The PDK used here is IHP SG13G2 with a modified .lib file: the timing, capacitance and power values were changed, while the .lef, .gds and wire RC files are unchanged. All results below are for the modified .lib, and differ from what the original PDK gives.

**src/rtl/cam_pkg.sv**
```systemverilog
// Shared constants, state encoding and RGB565 field layout for the camera capture path.
package cam_pkg;

  localparam int CAM_H_ACTIVE = 640;
  localparam int CAM_V_ACTIVE = 480;
  localparam int CAM_DEPTH    = 320 * 240;
  localparam int CAM_ADDR_W   = 19;

  typedef enum logic [1:0] {
    ST_WAIT,
    ST_VBLANK,
    ST_ACTIVE
  } cap_state_t;

  // RGB565 arrives as hi = RRRRRGGG, lo = GGGBBBBB; these are the MSB positions.
  localparam int R565_MSB    = 7;
  localparam int G565_HI_MSB = 2;
  localparam int G565_LO_MSB = 7;
  localparam int B565_MSB    = 4;

  function automatic logic [11:0] rgb565_to_444(input logic [7:0] hi, input logic [7:0] lo);
    return {hi[R565_MSB -: 4], hi[G565_HI_MSB -: 3], lo[G565_LO_MSB], lo[B565_MSB -: 4]};
  endfunction

endpackage

```
**src/rtl/cam_capture_if.sv**
```systemverilog
// Frame-buffer write port: one strobe, RGB444 word and linear address per kept pixel.
interface cam_capture_if #(
  parameter int ADDR_W = 19
);
  logic              pix_wr;
  logic [11:0]       pix_data;
  logic [ADDR_W-1:0] pix_addr;

  modport master (output pix_wr, output pix_data, output pix_addr);
  modport slave  (input  pix_wr, input  pix_data, input  pix_addr);
endinterface

```
**src/rtl/cam_rgb444_pack.sv**
```systemverilog
// Registered output stage: packs the RGB565 pair to RGB444 and holds data/address between strobes.
module cam_rgb444_pack
  import cam_pkg::*;
#(
  parameter int ADDR_W = CAM_ADDR_W
) (
  input  logic              pclk,
  input  logic              rstn_pclk,
  input  logic [7:0]        hi,
  input  logic [7:0]        lo,
  input  logic              keep,
  input  logic [ADDR_W-1:0] addr_next,
  cam_capture_if.master     wr
);

  always_ff @(posedge pclk or negedge rstn_pclk) begin
    if (!rstn_pclk) begin
      wr.pix_wr   <= 1'b0;
      wr.pix_data <= '0;
      wr.pix_addr <= '0;
    end else begin
      wr.pix_wr <= keep;
      if (keep) begin
        wr.pix_data <= rgb565_to_444(hi, lo);
        wr.pix_addr <= addr_next;
      end
    end
  end

endmodule

```
**src/rtl/cam_capture.sv**
```systemverilog
// OV7670 capture: frames the byte stream, decimates 2:1 in both axes and writes RGB444 to the frame BRAM.
module cam_capture
  import cam_pkg::*;
#(
  parameter int H_ACTIVE = CAM_H_ACTIVE,
  parameter int V_ACTIVE = CAM_V_ACTIVE,
  parameter int DEPTH    = CAM_DEPTH,
  parameter int ADDR_W   = CAM_ADDR_W
) (
  input  logic       pclk,
  input  logic       rstn_pclk,
  input  logic       vsync,
  input  logic       href,
  input  logic [7:0] pix_byte,
  input  logic       cap_en,
  output logic       frame_done,
  cam_capture_if.master wr
);

  localparam int COL_W = $clog2(H_ACTIVE + 1);
  localparam int ROW_W = $clog2(V_ACTIVE + 1);

  logic              vsync_q, href_q, vsync_d, href_d;
  logic [7:0]        byte_q;
  cap_state_t        state_reg;
  logic              frame_en_reg;
  logic              phase_reg;
  logic [7:0]        hi_reg;
  logic [COL_W-1:0]  col_reg;
  logic [ROW_W-1:0]  row_reg;
  logic [ADDR_W-1:0] addr_cnt_reg;
  logic              frame_done_reg;

  logic vs_rise, vs_fall, href_fall, pix_done, in_range, keep;

  always_ff @(posedge pclk or negedge rstn_pclk) begin
    if (!rstn_pclk) begin
      vsync_q <= 1'b0;
      href_q  <= 1'b0;
      byte_q  <= '0;
      vsync_d <= 1'b0;
      href_d  <= 1'b0;
    end else begin
      vsync_q <= vsync;
      href_q  <= href;
      byte_q  <= pix_byte;
      vsync_d <= vsync_q;
      href_d  <= href_q;
    end
  end

  assign vs_rise   = vsync_q & ~vsync_d;
  assign vs_fall   = ~vsync_q & vsync_d;
  assign href_fall = ~href_q & href_d;

  // A pixel completing in the same cycle vsync rises belongs to an aborted line and is dropped,
  // so the last write always lands one cycle before frame_done.
  assign pix_done = (state_reg == ST_ACTIVE) & href_q & phase_reg & ~vs_rise;
  assign in_range = (col_reg < COL_W'(H_ACTIVE)) & (row_reg < ROW_W'(V_ACTIVE));
  assign keep     = pix_done & ~col_reg[0] & ~row_reg[0] & in_range & frame_en_reg
                  & (addr_cnt_reg < ADDR_W'(DEPTH));

  always_ff @(posedge pclk or negedge rstn_pclk) begin
    if (!rstn_pclk) begin
      state_reg      <= ST_WAIT;
      frame_en_reg   <= 1'b0;
      phase_reg      <= 1'b0;
      hi_reg         <= '0;
      col_reg        <= '0;
      row_reg        <= '0;
      addr_cnt_reg   <= '0;
      frame_done_reg <= 1'b0;
    end else begin
      frame_done_reg <= 1'b0;
      case (state_reg)
        ST_WAIT: begin
          if (vsync_q) state_reg <= ST_VBLANK;
        end
        ST_VBLANK: begin
          if (vs_fall) begin
            state_reg    <= ST_ACTIVE;
            frame_en_reg <= cap_en;
            addr_cnt_reg <= '0;
            row_reg      <= '0;
            col_reg      <= '0;
            phase_reg    <= 1'b0;
          end
        end
        ST_ACTIVE: begin
          if (vs_rise) begin
            state_reg      <= ST_VBLANK;
            frame_done_reg <= frame_en_reg;
            phase_reg      <= 1'b0;
          end else if (href_q) begin
            phase_reg <= ~phase_reg;
            if (!phase_reg) begin
              hi_reg <= byte_q;
            end else begin
              // Counters stop at the limit so overlong lines/frames never wrap back into range.
              if (col_reg < COL_W'(H_ACTIVE)) col_reg <= col_reg + 1'b1;
              if (keep) addr_cnt_reg <= addr_cnt_reg + 1'b1;
            end
          end else if (href_fall) begin
            phase_reg <= 1'b0;
            col_reg   <= '0;
            if (row_reg < ROW_W'(V_ACTIVE)) row_reg <= row_reg + 1'b1;
          end
        end
        default: state_reg <= ST_WAIT;
      endcase
    end
  end

  assign frame_done = frame_done_reg;

  cam_rgb444_pack #(
    .ADDR_W(ADDR_W)
  ) u_pack (
    .pclk      (pclk),
    .rstn_pclk (rstn_pclk),
    .hi        (hi_reg),
    .lo        (byte_q),
    .keep      (keep),
    .addr_next (addr_cnt_reg),
    .wr        (wr)
  );

endmodule

```
**src/flat_wrapper.sv**
```systemverilog
// flat-port wrapper written by rule: the top's interface ports become plain ports
module cam_capture_flat import cam_pkg::*;
#(
  parameter int H_ACTIVE = CAM_H_ACTIVE,
  parameter int V_ACTIVE = CAM_V_ACTIVE,
  parameter int DEPTH    = CAM_DEPTH,
  parameter int ADDR_W   = CAM_ADDR_W
)
  (pclk, rstn_pclk, vsync, href, pix_byte, cap_en, frame_done, wr_pix_wr, wr_pix_data, wr_pix_addr);
  cam_capture_if #(.ADDR_W(ADDR_W)) wr_i ();
  input  logic pclk;
  input  logic rstn_pclk;
  input  logic vsync;
  input  logic href;
  input  logic [7:0] pix_byte;
  input  logic cap_en;
  output logic frame_done;
  output wire logic [$bits(wr_i.pix_wr)-1:0] wr_pix_wr;
  output wire logic [$bits(wr_i.pix_data)-1:0] wr_pix_data;
  output wire logic [$bits(wr_i.pix_addr)-1:0] wr_pix_addr;
  assign wr_pix_wr = wr_i.pix_wr;
  assign wr_pix_data = wr_i.pix_data;
  assign wr_pix_addr = wr_i.pix_addr;
  cam_capture #(.H_ACTIVE(H_ACTIVE), .V_ACTIVE(V_ACTIVE), .DEPTH(DEPTH), .ADDR_W(ADDR_W)) u_core (.pclk(pclk), .rstn_pclk(rstn_pclk), .vsync(vsync), .href(href), .pix_byte(pix_byte), .cap_en(cap_en), .frame_done(frame_done), .wr(wr_i));
endmodule
```
**config.mk**
```make
export PLATFORM = ihp-sg13g2
export DESIGN_NAME = cam_capture_flat
export DESIGN_NICKNAME = d
export VERILOG_FILES = /design/src/rtl/cam_pkg.sv /design/src/rtl/cam_capture_if.sv /design/src/rtl/cam_rgb444_pack.sv /design/src/rtl/cam_capture.sv /design/src/flat_wrapper.sv
export SDC_FILE = /design/constraint.sdc
export NUM_CORES = 1
export LEC_CHECK = 0
export BUFFER_PORTS_ARGS = -buffer_cell sg13g2_buf_4
export CORE_ASPECT_RATIO = 0.7
export CORE_UTILIZATION = 62
export CTS_CLUSTER_DIAMETER = 200
export DETAILED_ROUTE_END_ITERATION = 10
export LIB_FILES = /design/modified/sg13g2_stdcell_typ_1p20V_25C.lib
export PLACE_DENSITY_LB_ADDON = 0.15
export SYNTH_ARGS = -nofsm -noshare
export SYNTH_HDL_FRONTEND = slang
export SYNTH_HIERARCHICAL = 1
export SYNTH_SLANG_ARGS = --single-unit
```
**constraint.sdc**
```tcl
create_clock -name pclk -period 3.5 [get_ports pclk]
set_clock_uncertainty 0.1 [all_clocks]
set_input_delay 0.7 -clock pclk [delete_from_list [all_inputs] [get_ports pclk]]
set_output_delay 0.7 -clock pclk [all_outputs]
set_load 0.01 [all_outputs]
```
**ihp-sg13g2_excerpts/config.mk**
```make
# Some lines of ihp-sg13g2/config.mk
# The design's config.mk overrides what is set with ?=.
export DONT_USE_CELLS += \
sg13g2_lgcp_1 \
sg13g2_sighold \
sg13g2_slgcp_1 \
sg13g2_dfrbp_2
export IO_PLACER_V ?= Metal2
export IO_PLACER_H ?= Metal3
export CORE_MARGIN ?= 17.5
export PLACE_DENSITY ?= 0.65
export MIN_ROUTING_LAYER    ?= Metal2
export MAX_ROUTING_LAYER    ?= Metal5
```
**ihp-sg13g2_excerpts/tech.lef**
```lef
# Some lines of ihp-sg13g2/lef/sg13g2_tech.lef
LAYER Metal2
  TYPE ROUTING ;
  DIRECTION VERTICAL ;
  PITCH 0.48 ;
  WIDTH 0.20 ;
END Metal2
LAYER Metal3
  TYPE ROUTING ;
  DIRECTION HORIZONTAL ;
  PITCH 0.42 ;
  WIDTH 0.20 ;
END Metal3
LAYER Metal4
  TYPE ROUTING ;
  DIRECTION VERTICAL ;
  PITCH 0.48 ;
  WIDTH 0.20 ;
END Metal4
LAYER Metal5
  TYPE ROUTING ;
  DIRECTION HORIZONTAL ;
  PITCH 0.42 ;
  WIDTH 0.20 ;
END Metal5
# Some lines of ihp-sg13g2/lef/sg13g2_stdcell.lef
SITE CoreSite
  CLASS CORE ;
  SIZE 0.48 BY 3.78 ;
END CoreSite
```
**ihp-sg13g2_excerpts/setRC.tcl**
```tcl
# Some lines of ihp-sg13g2/setRC.tcl
# kohm/um and pF/um, for estimates until the routed wires are extracted.
set_layer_rc -layer Metal2 -resistance 2.53519E-03 -capacitance 1.69121E-04
set_layer_rc -layer Metal3 -resistance 1.54329E-03 -capacitance 1.82832E-04
set_layer_rc -layer Metal4 -resistance 6.31424E-04 -capacitance 1.66454E-04
set_layer_rc -layer Metal5 -resistance 6.84051E-04 -capacitance 8.57431E-05
set_wire_rc -signal -resistance 2.07259E-03 -capacitance 1.73072E-04
set_wire_rc -clock -resistance 2.48603E-03 -capacitance 1.44812E-04
```
**ihp-sg13g2_excerpts/modified/cells.lib**
```liberty
/* Modified .lib (not the original IHP SG13G2 values) */
/* Excerpt of the modified library that the flow read. It holds, for a selection of cell families,
   the type with the most total area after synthesis of run 1. Some cells of the worst setup path
   after synthesis of run 1 are included. Some of that path's arcs have their delay table, with only
   the index points near the path's slews and loads. Where several tables fit an arc's edges, the
   slowest sets its delay; tables that set no delay on this path are left out. The other tables are
   samples, cut to their first index points. Other cells, attributes and tables are omitted. */
/* /design/modified/sg13g2_stdcell_typ_1p20V_25C.lib (modified) */
library (sg13g2_stdcell_typ_1p20V_25C) {
  delay_model : table_lookup;
  capacitive_load_unit (1,pf);
  leakage_power_unit : "1pW";
  time_unit : "1ns";
  voltage_unit : "1V";
  nom_voltage : 1.2;
  power_lut_template (POWER_7x7ds1) {
    variable_1 : input_transition_time;
    variable_2 : total_output_net_capacitance;
  }
  lu_table_template (TIMING_DELAY_7x7ds1) {
    variable_1 : input_net_transition;
    variable_2 : total_output_net_capacitance;
  }
  power_lut_template (passive_POWER_7x1ds1) {
    variable_1 : input_transition_time;
  }
  cell (sg13g2_a21oi_1) {
    area : 9.072;
    cell_leakage_power : 185.453;
    pin (Y) {
      direction : "output";
      function : "!((A1*A2)+B1)";
      timing () {
        related_pin : "A1";
        timing_sense : negative_unate;
        timing_type : combinational;
        cell_rise (TIMING_DELAY_7x7ds1) {
          index_1 ("0.0186, 0.0966, 0.174");
          index_2 ("0.001, 0.0234, 0.039");
          values ( \
            "0.0281461, 0.107222, 0.161242", \
            "0.0435887, 0.126697, 0.180971", \
            "0.052042, 0.143071, 0.198036" \
          );
        }
      }
      internal_power () {
        related_pin : "B1";
        rise_power (POWER_7x7ds1) {
          index_1 ("0.0186, 0.0966");
          index_2 ("0.001, 0.0234, 0.039");
          values ( \
            "0.00220478, 0.00264468, 0.0026041", \
            "0.00214634, 0.00240001, 0.00244723" \
          );
        }
      }
    }
    pin (A1) {
      direction : "input";
      capacitance : 0.00313448;
    }
    pin (A2) {
      direction : "input";
      capacitance : 0.00317147;
    }
    pin (B1) {
      direction : "input";
      capacitance : 0.00299342;
    }
  }
  cell (sg13g2_and2_1) {
    area : 9.072;
    cell_leakage_power : 217.424;
    pin (X) {
      direction : "output";
      function : "(A*B)";
      timing () {
        related_pin : "A";
        timing_sense : positive_unate;
        timing_type : combinational;
        cell_rise (TIMING_DELAY_7x7ds1) {
          index_1 ("0.0186, 0.0966, 0.174");
          index_2 ("0.001, 0.0234");
          values ( \
            "0.0464082, 0.0945574", \
            "0.068941, 0.117772", \
            "0.0837277, 0.133136" \
          );
        }
      }
    }
    pin (A) {
      direction : "input";
      capacitance : 0.00226288;
    }
    pin (B) {
      direction : "input";
      capacitance : 0.00225715;
    }
  }
  cell (sg13g2_buf_16) {
    area : 45.36;
    cell_leakage_power : 1510.08;
    pin (X) {
      direction : "output";
      function : "A";
    }
    pin (A) {
      direction : "input";
      capacitance : 0.0158564;
    }
  }
  cell (sg13g2_buf_4) {
    area : 14.5152;
    pin (X) {
      direction : "output";
      function : "A";
      timing () {
        related_pin : "A";
        timing_sense : positive_unate;
        timing_type : combinational;
        cell_rise (TIMING_DELAY_7x7ds1) {
          index_1 ("0.0186, 0.0966");
          index_2 ("0.001, 0.0936");
          values ( \
            "0.0581074, 0.120107", \
            "0.0923008, 0.15527" \
          );
        }
      }
    }
    pin (A) {
      direction : "input";
      capacitance : 0.003443;
    }
  }
  cell (sg13g2_dfrbpq_1) {
    area : 48.9888;
    cell_leakage_power : 883.193;
    pin (Q) {
      direction : "output";
      function : "IQ";
      timing () {
        related_pin : "CLK";
        timing_sense : non_unate;
        timing_type : rising_edge;
        cell_rise (TIMING_DELAY_7x7ds1) {
          index_1 ("0.0186, 0.0966");
          index_2 ("0.001, 0.0234");
          values ( \
            "0.0890978, 0.126287", \
            "0.110513, 0.14803" \
          );
        }
      }
    }
    pin (CLK) {
      direction : "input";
      capacitance : 0.00288047;
      internal_power () {
        rise_power (passive_POWER_7x1ds1) {
          index_1 ("0.0186, 0.0966");
          values ( \
            "0.012041, 0.0116199" \
          );
        }
      }
    }
    pin (D) {
      direction : "input";
      capacitance : 0.0014764;
    }
    pin (RESET_B) {
      direction : "input";
      capacitance : 0.00529013;
    }
    ff (IQ,IQN) {
      clear : "RESET_B'";
      clocked_on : "CLK";
      next_state : "D";
    }
  }
  cell (sg13g2_inv_1) {
    area : 5.4432;
    cell_leakage_power : 118.446;
    pin (Y) {
      direction : "output";
      function : "!(A)";
      timing () {
        related_pin : "A";
        timing_sense : negative_unate;
        timing_type : combinational;
        cell_rise (TIMING_DELAY_7x7ds1) {
          index_1 ("0.0186, 0.0966");
          index_2 ("0.001, 0.0234, 0.039");
          values ( \
            "0.0152179, 0.0628237, 0.0948214", \
            "0.0294767, 0.0942605, 0.127533" \
          );
        }
      }
    }
    pin (A) {
      direction : "input";
      capacitance : 0.00237998;
    }
  }
  cell (sg13g2_mux2_1) {
    area : 18.144;
    cell_leakage_power : 416.313;
    pin (X) {
      direction : "output";
      function : "(!S*A0)+(S*A1)";
      timing () {
        related_pin : "S";
        timing_sense : negative_unate;
        timing_type : combinational;
        when : "(A0 * !A1)";
        cell_fall (TIMING_DELAY_7x7ds1) {
          index_1 ("0.0186, 0.0966");
          index_2 ("0.001, 0.0234, 0.039");
          values ( \
            "0.0914806, 0.135091, 0.158935", \
            "0.113515, 0.157078, 0.181002" \
          );
        }
      }
      internal_power () {
        related_pin : "S";
        rise_power (POWER_7x7ds1) {
          index_1 ("0.0186, 0.0966");
          index_2 ("0.001, 0.0234");
          values ( \
            "0.00726142, 0.0075659", \
            "0.00718834, 0.00747738" \
          );
        }
      }
    }
    pin (A0) {
      direction : "input";
      capacitance : 0.00255811;
    }
    pin (A1) {
      direction : "input";
      capacitance : 0.00265384;
    }
    pin (S) {
      direction : "input";
      capacitance : 0.00464629;
    }
  }
  cell (sg13g2_nand3_1) {
    area : 9.072;
    cell_leakage_power : 93.2877;
    pin (Y) {
      direction : "output";
      function : "!(A*B*C)";
      timing () {
        related_pin : "B";
        timing_sense : negative_unate;
        timing_type : combinational;
        cell_fall (TIMING_DELAY_7x7ds1) {
          index_1 ("0.0186, 0.0966");
          index_2 ("0.001, 0.0234");
          values ( \
            "0.043185, 0.152801", \
            "0.0642337, 0.180683" \
          );
        }
      }
    }
    pin (A) {
      direction : "input";
      capacitance : 0.0025054;
    }
    pin (B) {
      direction : "input";
      capacitance : 0.00261826;
    }
    pin (C) {
      direction : "input";
      capacitance : 0.00259188;
    }
  }
  cell (sg13g2_nor2_1) {
    area : 7.2576;
    cell_leakage_power : 99.5082;
    pin (Y) {
      direction : "output";
      function : "!(A+B)";
      timing () {
        related_pin : "A";
        timing_sense : negative_unate;
        timing_type : combinational;
        cell_rise (TIMING_DELAY_7x7ds1) {
          index_1 ("0.0186, 0.0966, 0.174");
          index_2 ("0.001, 0.0234");
          values ( \
            "0.0398505, 0.164271", \
            "0.0623301, 0.193838", \
            "0.0745446, 0.219636" \
          );
        }
      }
    }
    pin (A) {
      direction : "input";
      capacitance : 0.00212848;
    }
    pin (B) {
      direction : "input";
      capacitance : 0.00204334;
    }
  }
  cell (sg13g2_o21ai_1) {
    area : 9.072;
    cell_leakage_power : 265.944;
    pin (Y) {
      direction : "output";
      function : "!((A1+A2)*B1)";
      timing () {
        related_pin : "A1";
        timing_sense : negative_unate;
        timing_type : combinational;
        cell_rise (TIMING_DELAY_7x7ds1) {
          index_1 ("0.0186, 0.0966");
          index_2 ("0.001, 0.0234");
          values ( \
            "0.0554784, 0.18561", \
            "0.0791391, 0.212507" \
          );
        }
      }
    }
    pin (A1) {
      direction : "input";
      capacitance : 0.00316926;
    }
    pin (A2) {
      direction : "input";
      capacitance : 0.00314016;
    }
    pin (B1) {
      direction : "input";
      capacitance : 0.00301705;
    }
  }
  cell (sg13g2_or3_1) {
    area : 12.7008;
    cell_leakage_power : 270.669;
    pin (X) {
      direction : "output";
      function : "(A+B+C)";
    }
    pin (A) {
      direction : "input";
      capacitance : 0.00176408;
    }
    pin (B) {
      direction : "input";
      capacitance : 0.00171879;
    }
    pin (C) {
      direction : "input";
      capacitance : 0.00163409;
    }
  }
  cell (sg13g2_or4_1) {
    area : 14.5152;
    pin (X) {
      direction : "output";
      function : "(A+B+C+D)";
      timing () {
        related_pin : "C";
        timing_sense : positive_unate;
        timing_type : combinational;
        cell_fall (TIMING_DELAY_7x7ds1) {
          index_1 ("0.0186, 0.0966, 0.174");
          index_2 ("0.001, 0.0234");
          values ( \
            "0.141302, 0.214945", \
            "0.163085, 0.237272", \
            "0.181246, 0.256159" \
          );
        }
      }
    }
    pin (A) {
      direction : "input";
      capacitance : 0.00175974;
    }
    pin (B) {
      direction : "input";
      capacitance : 0.00169806;
    }
    pin (C) {
      direction : "input";
      capacitance : 0.00167579;
    }
    pin (D) {
      direction : "input";
      capacitance : 0.00161996;
    }
  }
  cell (sg13g2_xnor2_1) {
    area : 14.5152;
    cell_leakage_power : 364.214;
    pin (Y) {
      direction : "output";
      function : "!(A^B)";
      timing () {
        related_pin : "A";
        timing_sense : non_unate;
        timing_type : combinational;
        cell_rise (TIMING_DELAY_7x7ds1) {
          index_1 ("0.0186, 0.0966, 0.174");
          index_2 ("0.001, 0.0234, 0.039");
          values ( \
            "0.0353575, 0.12117, 0.179626", \
            "0.0532596, 0.142079, 0.200771", \
            "0.0643807, 0.160139, 0.219338" \
          );
        }
      }
    }
    pin (A) {
      direction : "input";
      capacitance : 0.004385;
    }
    pin (B) {
      direction : "input";
      capacitance : 0.00396888;
    }
  }
}
```
The following results are with the modified .lib, not the original.
### The excerpt's cells in the synthesized netlist of run 1

Instances and area
* dfrbpq_1: number 95, total area 4653.9 sq um
* mux2_1: number 43, total area 780.2 sq um
* a21oi_1: number 22, total area 199.6 sq um
* nand3_1: number 21, total area 190.5 sq um
* o21ai_1: number 21, total area 190.5 sq um
* buf_16: number 4, total area 181.4 sq um
* and2_1: number 14, total area 127.0 sq um
* inv_1: number 22, total area 119.8 sq um
* nor2_1: number 16, total area 116.1 sq um
* xnor2_1: number 6, total area 87.1 sq um
* or3_1: number 6, total area 76.2 sq um
* buf_4: number 2, total area 29.0 sq um
* or4_1: number 1, total area 14.5 sq um
* types not in the excerpt (17): number 89, total area 939.8 sq um
* all cells: number 362, total area 7705.7 sq um

### Slew, load and delay along the worst setup path after synthesis of run 1

OpenSTA, ideal clock, no wires.

* kind: register -> register
* clock arrival at the launching flip-flop: 0.0000 ns

Arcs
* dfrbpq_1: timing arc CLK -> Q, transitions rise -> rise, input transition 0.0000 ns, fanout 4, output load 0.0091 pF, arc delay 0.0974 ns
* nand2b_1: timing arc A_N -> Y, transitions rise -> rise, input transition 0.0274 ns, fanout 1, output load 0.0036 pF, arc delay 0.0514 ns
* buf_4: timing arc A -> X, transitions rise -> rise, input transition 0.0240 ns, fanout 9, output load 0.0239 pF, arc delay 0.0758 ns
* nand3_1: timing arc B -> Y, transitions rise -> fall, input transition 0.0337 ns, fanout 5, output load 0.0122 pF, arc delay 0.1029 ns
* or4_1: timing arc C -> X, transitions fall -> fall, input transition 0.1004 ns, fanout 1, output load 0.0024 pF, arc delay 0.1686 ns
* buf_2: timing arc A -> X, transitions fall -> fall, input transition 0.0344 ns, fanout 6, output load 0.0125 pF, arc delay 0.0688 ns
* buf_2: timing arc A -> X, transitions fall -> fall, input transition 0.0270 ns, fanout 10, output load 0.0293 pF, arc delay 0.0845 ns
* inv_1: timing arc A -> Y, transitions fall -> rise, input transition 0.0466 ns, fanout 2, output load 0.0176 pF, arc delay 0.0602 ns
* buf_16: timing arc A -> X, transitions rise -> rise, input transition 0.0607 ns, fanout 4, output load 0.0530 pF, arc delay 0.0711 ns
* buf_16: timing arc A -> X, transitions rise -> rise, input transition 0.0237 ns, fanout 10, output load 0.0469 pF, arc delay 0.0554 ns
* mux2_1: timing arc S -> X, transitions rise -> fall, input transition 0.0212 ns, fanout 1, output load 0.0015 pF, arc delay 0.0932 ns

* data arrival time: 0.9291 ns
* required time: 3.3327 ns
* setup slack: 2.4036 ns

The following results are with the modified .lib, not the original.
==> out/qor.csv, run 1 <==
stage,metric,value,unit
worst_setup_path,slowest cell on the critical path,buf_1,
route,Avg WL per Cell,26.28,um
layout,nets@finish,452,
yosys,Syn Area/Cell,21.22,um^2
clocking,Clock Path Buffers,2,
clocking,CTS buffer count,17,
yosys,synthesized instance count,360,
power_and_ir_drop,power density over the cells,301.9,nW/um^2
job,Max-cap violations,0,
layout,Diodes inserted,0,
worst_setup_path,Worst EP required,3560,ps
worst_setup_path,reg2reg setup slack,2210,ps
run_status,status,"complete, but fails checks",
place,Port Buf Inserts,45,
clocking,TritonCTS Sinks,94,
layout,fill count,510,
place,Cells after DPL,420,
grt,initial antenna violation count,0,
grt,vias in the first global route,2980,
grt,global-route wire length before repair,18.75,mm
worst_setup_path,CP Data Arrival Time,1530,ps
worst_setup_path,CP Cell Sequence,"buf_4, buf_1, buf_1, buf_1, buf_1",
floorplan,Die Y,127.9,um
route,DR pass1 iterations,5,
clocking,CTS root buffer,buf_4,
clocking,cts repair resizes,0,
worst_setup_path,kind of end point of the critical path,async pin,
layout,final non-filler cell total,439,
sta,RSZ-0062 raised after global routing,no,
sta,max-fanout violation count,1,
clocking,Post-CTS Setup Bufs,0,
worst_setup_path,worst-path maximum fanout,8,
sta,Period minus WS final,1468,ps
sta,worst-margin pin slew,380.8,ps
clocking,H-tree levels,4,
run_status,failing checks,fanout limit,
yosys,synth warn,5,
worst_setup_path,critical path class,in2async,
route,Iteration-0 DRC Markers,179,
power_and_ir_drop,Worst VDD drop,2149,uV
place,placed wire-length estimate,8.680,mm
sta,"Slew Viols, Final",0,
grt,Tot GR Track Use,7.733,%
sta,Tcrit/Tclk final,41.95,%
floorplan,Site Rows,24,
floorplan,tap cell count,0,
route,post-route ant nets,0,
sta,TNS Setup,0,ps
worst_setup_path,critical path's largest stage delay,210,ps
layout,sequential cell area,4605,um^2
floorplan,die area,21440,um^2
yosys,area of the mapped netlist,7639,um^2
clocking,clock latency on the worst-skew pair,260,ps
route,drt drc,0,
worst_setup_path,startpoint types,input port,
place,Placer Congestion,0.4549,
floorplan,core area,11980,um^2
clocking,CTS tree,done,
layout,Multi-input gate area,2596,um^2
yosys,post-synth net total,373,
sta,Max Clock Freq,681.1,MHz
layout,proportion of layout cells with a drive suffix above 1,15.26,%
sta,worst rel slew slack,84.81,%
clocking,hold buffers post-CTS,0,
route,"wirelength, routed",11.54,mm
worst_setup_path,"most used cell, CP",buf_1,
floorplan,initial core utilization,63.79,%
sta,final setup vio count,0,
sta,endpoints failing hold,0,
floorplan,Ports,46,
worst_hold_path,worst min path class,reg2reg,
grt,largest net degree at the start of global routing,17,
clocking,"Clk pin slew, worst setup/hold paths",30,ps
power_and_ir_drop,static leakage,330.3,nW
route,vias after detailed routing,2891,
route,vias per inst,6.585,
layout,area added between synthesis and finish,13.23,%
floorplan,Die Wd,167.7,um
grt,gr ovfl total,0,
-- per-stage QoR --
stage	util [%]	instance area [um^2]	hold WS [ps]	worst slack, ps	power, mW
floorplan	-	7639	16.94	2404	1.793
global placement	68.71	8228	25.27	1797	1.854
detailed placement	68.71	8228	28.54	1771	1.860
CTS	72.23	8649	26.18	2039	2.624
global route	72.23	8649	9.617	1982	2.681
finish	72.23	8649	26.41	2032	2.611
-- power breakdown --
group,switching (mW),internal (mW),total [mW]
Sequential,0.0269,1.69,1.72
Clock,0.255,0.512,0.767
Combinational,0.0564,0.0688,0.125
-- metal layers --
layer   global-route usage (%)  wire length [um]  vias to the layer above  part of all wire [%]
Metal1                       -                 -                     1502                     -
Metal2                   19.28              5822                     1322                    50
Metal3                   12.48              5306                       67                    46
Metal4                  0.1110               410                        0                   3.6
Metal5                       0                 0                        -                     0
-- worst paths after layout --
path                                      from                       endpoint  cells past startpoint
max                                  rstn_pclk         u_core/addr_cnt_reg[4]                      5
max reg2reg                u_core/state_reg[1]  u_core/u_pack/wr.pix_addr[10]                      6
min in group asynchronous            rstn_pclk              u_core/col_reg[4]                      1
min                             u_core/vsync_q                 u_core/vsync_d                      0
min reg2reg                     u_core/vsync_q                 u_core/vsync_d                      0
max in group pclk          u_core/state_reg[1]  u_core/u_pack/wr.pix_addr[10]                      6
-- area by class of cell --
type,instances,share of cell area [%]
Sequential cell,94,53.24
Multi-Input combinational cell,224,30.02
Timing Repair Buffer,80,10.49
Clock buffer,19,4.867
Inverter,22,1.385
-- critical path: cells and delay by family --
| family | cells | cell delay, ps |
|---|---|---|
| buf+inv | 5 | 820 |
-- cells in the final DEF, fill, tap and decap left out, types with 2 or more instances in the layout --
cell type,n
buf_1,35
nand4_1,16
mux2_1,42
buf_8,16
nand2b_1,3
nand2_1,13
and3_1,2
o21ai_1,21
or3_1,6
a22oi_1,2
nor2_1,16
and4_1,3
inv_1,22
nor3_1,3
dfrbpq_1,94
and2_1,14
a221oi_1,7
a21oi_1,22
buf_4,48
xnor2_1,6
nand3_1,21
nor2b_1,2
or2_1,6
nand3b_1,8
a21o_1,7
(Power assumes the default switching activity.)
==> run 2, diff against run 1 <==
CORE_UTILIZATION = 52   (was 62)
clock period = 1.2 ns   (was 3.5 ns; I/O delays follow)
The following results are with the modified .lib, not the original.
==> run 2 against run 1 <==
Compared with the run above: the flow still finishes with violations (fanout limit); via count rose by 1.4%; die area rose by 14%; cell count rose by 5.2%; critical path depth rose by 1; register-to-register slack got worse by 2100 ps; critical endpoint is now u_core/addr_cnt_reg[16]; highest routed layer is now Metal5.
==> out/qor.csv, run 2 (synthesis results as in run 1) <==
stage,metric,value,unit
grt,largest net degree at the start of global routing,17,
route,"wirelength, routed",11.94,mm
power_and_ir_drop,Reg power frac,54.6,%
sta,Max Clock Freq,890.2,MHz
route,DR WL Metal3,5.910,mm
clocking,Clock Path Buffers,2,
layout,most frequent cells in the layout,"94 x dfrbpq_1, 49 x buf_4, 42 x mux2_1",
worst_setup_path,CP Data Arrival Time,1180,ps
power_and_ir_drop,combinational power share,4.5,%
place,Placer Congestion,0.4527,
power_and_ir_drop,Switching Share,12.55,%
place,placed wire-length estimate,8.826,mm
sta,endpoints failing hold,0,
power_and_ir_drop,power density over the cells,991.2,nW/um^2
worst_setup_path,CP bufs+invs,1,
route,vias per inst,6.344,
sta,worst-margin pin slew,222.1,ps
grt,gr ovfl total,0,
sta,TNS Setup,0,ps
layout,proportion of layout cells with a drive suffix above 1,16.67,%
run_status,failing checks,fanout limit,
run_status,status,"complete, but fails checks",
layout,Diodes inserted,0,
route,vias after detailed routing,2931,
clocking,CTS tree,done,
sta,setup slack after layout,76.68,ps
layout,nets@finish,475,
sta,Period minus WS final,1123,ps
place,Area after DPL,8341,um^2
worst_setup_path,Crit path max-delay family,simple AND/OR/NAND/NOR gates,
worst_setup_path,Worst EP required,1250,ps
route,Metal4 Wirelength,101,um
worst_setup_path,kind of end point of the critical path,flop,
clocking,CTS buffer count,17,
worst_setup_path,critical path class,reg2reg,
layout,"commonest non-fill, non-tap cell in the layout",dfrbpq_1,
grt,Tot GR Track Use,6.954,%
grt,global-route wire length before repair,19.31,mm
clocking,CTS root buffer,buf_8,
worst_setup_path,startpoint types,flop,
sta,max-fanout violation count,1,
sta,"Slew Viols, Final",0,
floorplan,Site Rows,26,
route,drt drc,0,
worst_setup_path,"most used cell, CP",nand4_1,
sta,Hold WS,29.08,ps
route,Avg WL per Cell,25.85,um
floorplan,Die Y,136.4,um
clocking,"Clk pin slew, worst setup/hold paths",20,ps
floorplan,Die Wd,179.9,um
clocking,TritonCTS Sinks,94,
layout,Final Util,65.45,%
floorplan,Ports,46,
sta,Tcrit/Tclk final,93.61,%
worst_setup_path,CP Cell Sequence,"nand4_1, nor3_1, buf_1, nand4_1, or3_1, a21oi_1",
floorplan,tap cell count,0,
route,post-route ant nets,0,
grt,initial antenna violation count,0,
worst_setup_path,slowest cell on the critical path,nand4_1,
place,Port Buf Inserts,45,
floorplan,initial core utilization,53.80,%
power_and_ir_drop,static leakage,451.0,nW
floorplan,die area,24530,um^2
sta,final setup vio count,0,
layout,cell area after layout,9293,um^2
clocking,clock latency on the worst-skew pair,230,ps
worst_setup_path,critical path's largest stage delay,190,ps
power_and_ir_drop,Pint,8.055,mW
sta,worst rel slew slack,91.14,%
worst_hold_path,worst min path class,reg2reg,
power_and_ir_drop,Worst VDD drop,9553,uV
route,DR pass1 iterations,4,
floorplan,core area,14200,um^2
route,Metal2 wire length,5.924,mm
grt,vias in the first global route,3154,
place,Placement Setup Slack,63.91,ps
layout,area added between synthesis and finish,21.66,%
power_and_ir_drop,Clock Power Share,41.0,%
power_and_ir_drop,switching power,1.156,mW
route,Iteration-0 DRC Markers,151,
worst_setup_path,worst-path maximum fanout,7,
clocking,H-tree levels,4,
job,Max-cap violations,0,
[run 2: cell types whose count changed in the layout (fill, tap and decap cells not counted), sizes merged]
cell / change
buf: +13
dlygate4sd3: +10
[run 2: final timing paths]
kind / startpoint / to / slack, ps / depth (start not counted)
max in group asynchronous: rstn_pclk / u_core/addr_cnt_reg[1] / 590 / 3
min reg2reg: u_core/vsync_q / u_core/vsync_d / 30 / 0
max reg2reg: u_core/addr_cnt_reg[1] / u_core/addr_cnt_reg[16] / 80 / 6
min: u_core/vsync_q / u_core/vsync_d / 30 / 0
max: u_core/addr_cnt_reg[1] / u_core/addr_cnt_reg[16] / 80 / 6
min in group asynchronous: rstn_pclk / u_core/hi_reg[5] / 60 / 1
[run 2: metrics by stage]
stage / cells / total power, mW
after global placement: 432 / 5.421
after global routing: 462 / 9.434
after detailed placement: 432 / 5.438
after CTS: 461 / 9.254
final: 462 / 9.212
after floorplan: 360 / 5.228
[run 2: final cells by class]
class,instances,area [um^2]
flip-flops and latches,94,4605
inverters,22,119.8
fillers,647,4906
multi-input cells,224,2596
clock buffers,19,778.4
repair buffers,103,1194
[run 2: power groups by stage]
stage                     clock network, mW  registers, mW  logic [mW]
final                                  3.77           5.03       0.412
after global routing                   3.93           5.04       0.456
after CTS                              3.81           5.03       0.413
after detailed placement                  0           5.06       0.379
after global placement                    0           5.05       0.369
after floorplan                           0           5.04       0.190
[run 2: worst register-to-register path: stages, from the launching register on]
cell,delay [ps]
dfrbpq_1,130
nand4_1,160
nor3_1,150
buf_1,140
nand4_1,190
or3_1,150
a21oi_1,40
[run 2: what timing repair did]
| item | CTS | global route |
|---|---|---|
| gates resized for setup | 0 | 2 |
| setup buffers | 0 | 1 |
| hold buffers | 10 | 0 |
| setup endpoints to repair | 0 | 19 |
| endpoints found under the hold margin | 10 | 0 |
[run 2: metal layers]
metal,global-route usage (%),part of all wire (%)
Metal5,0,0.050
Metal4,0,0.85
Metal3,12.20,49
Metal2,15.99,50
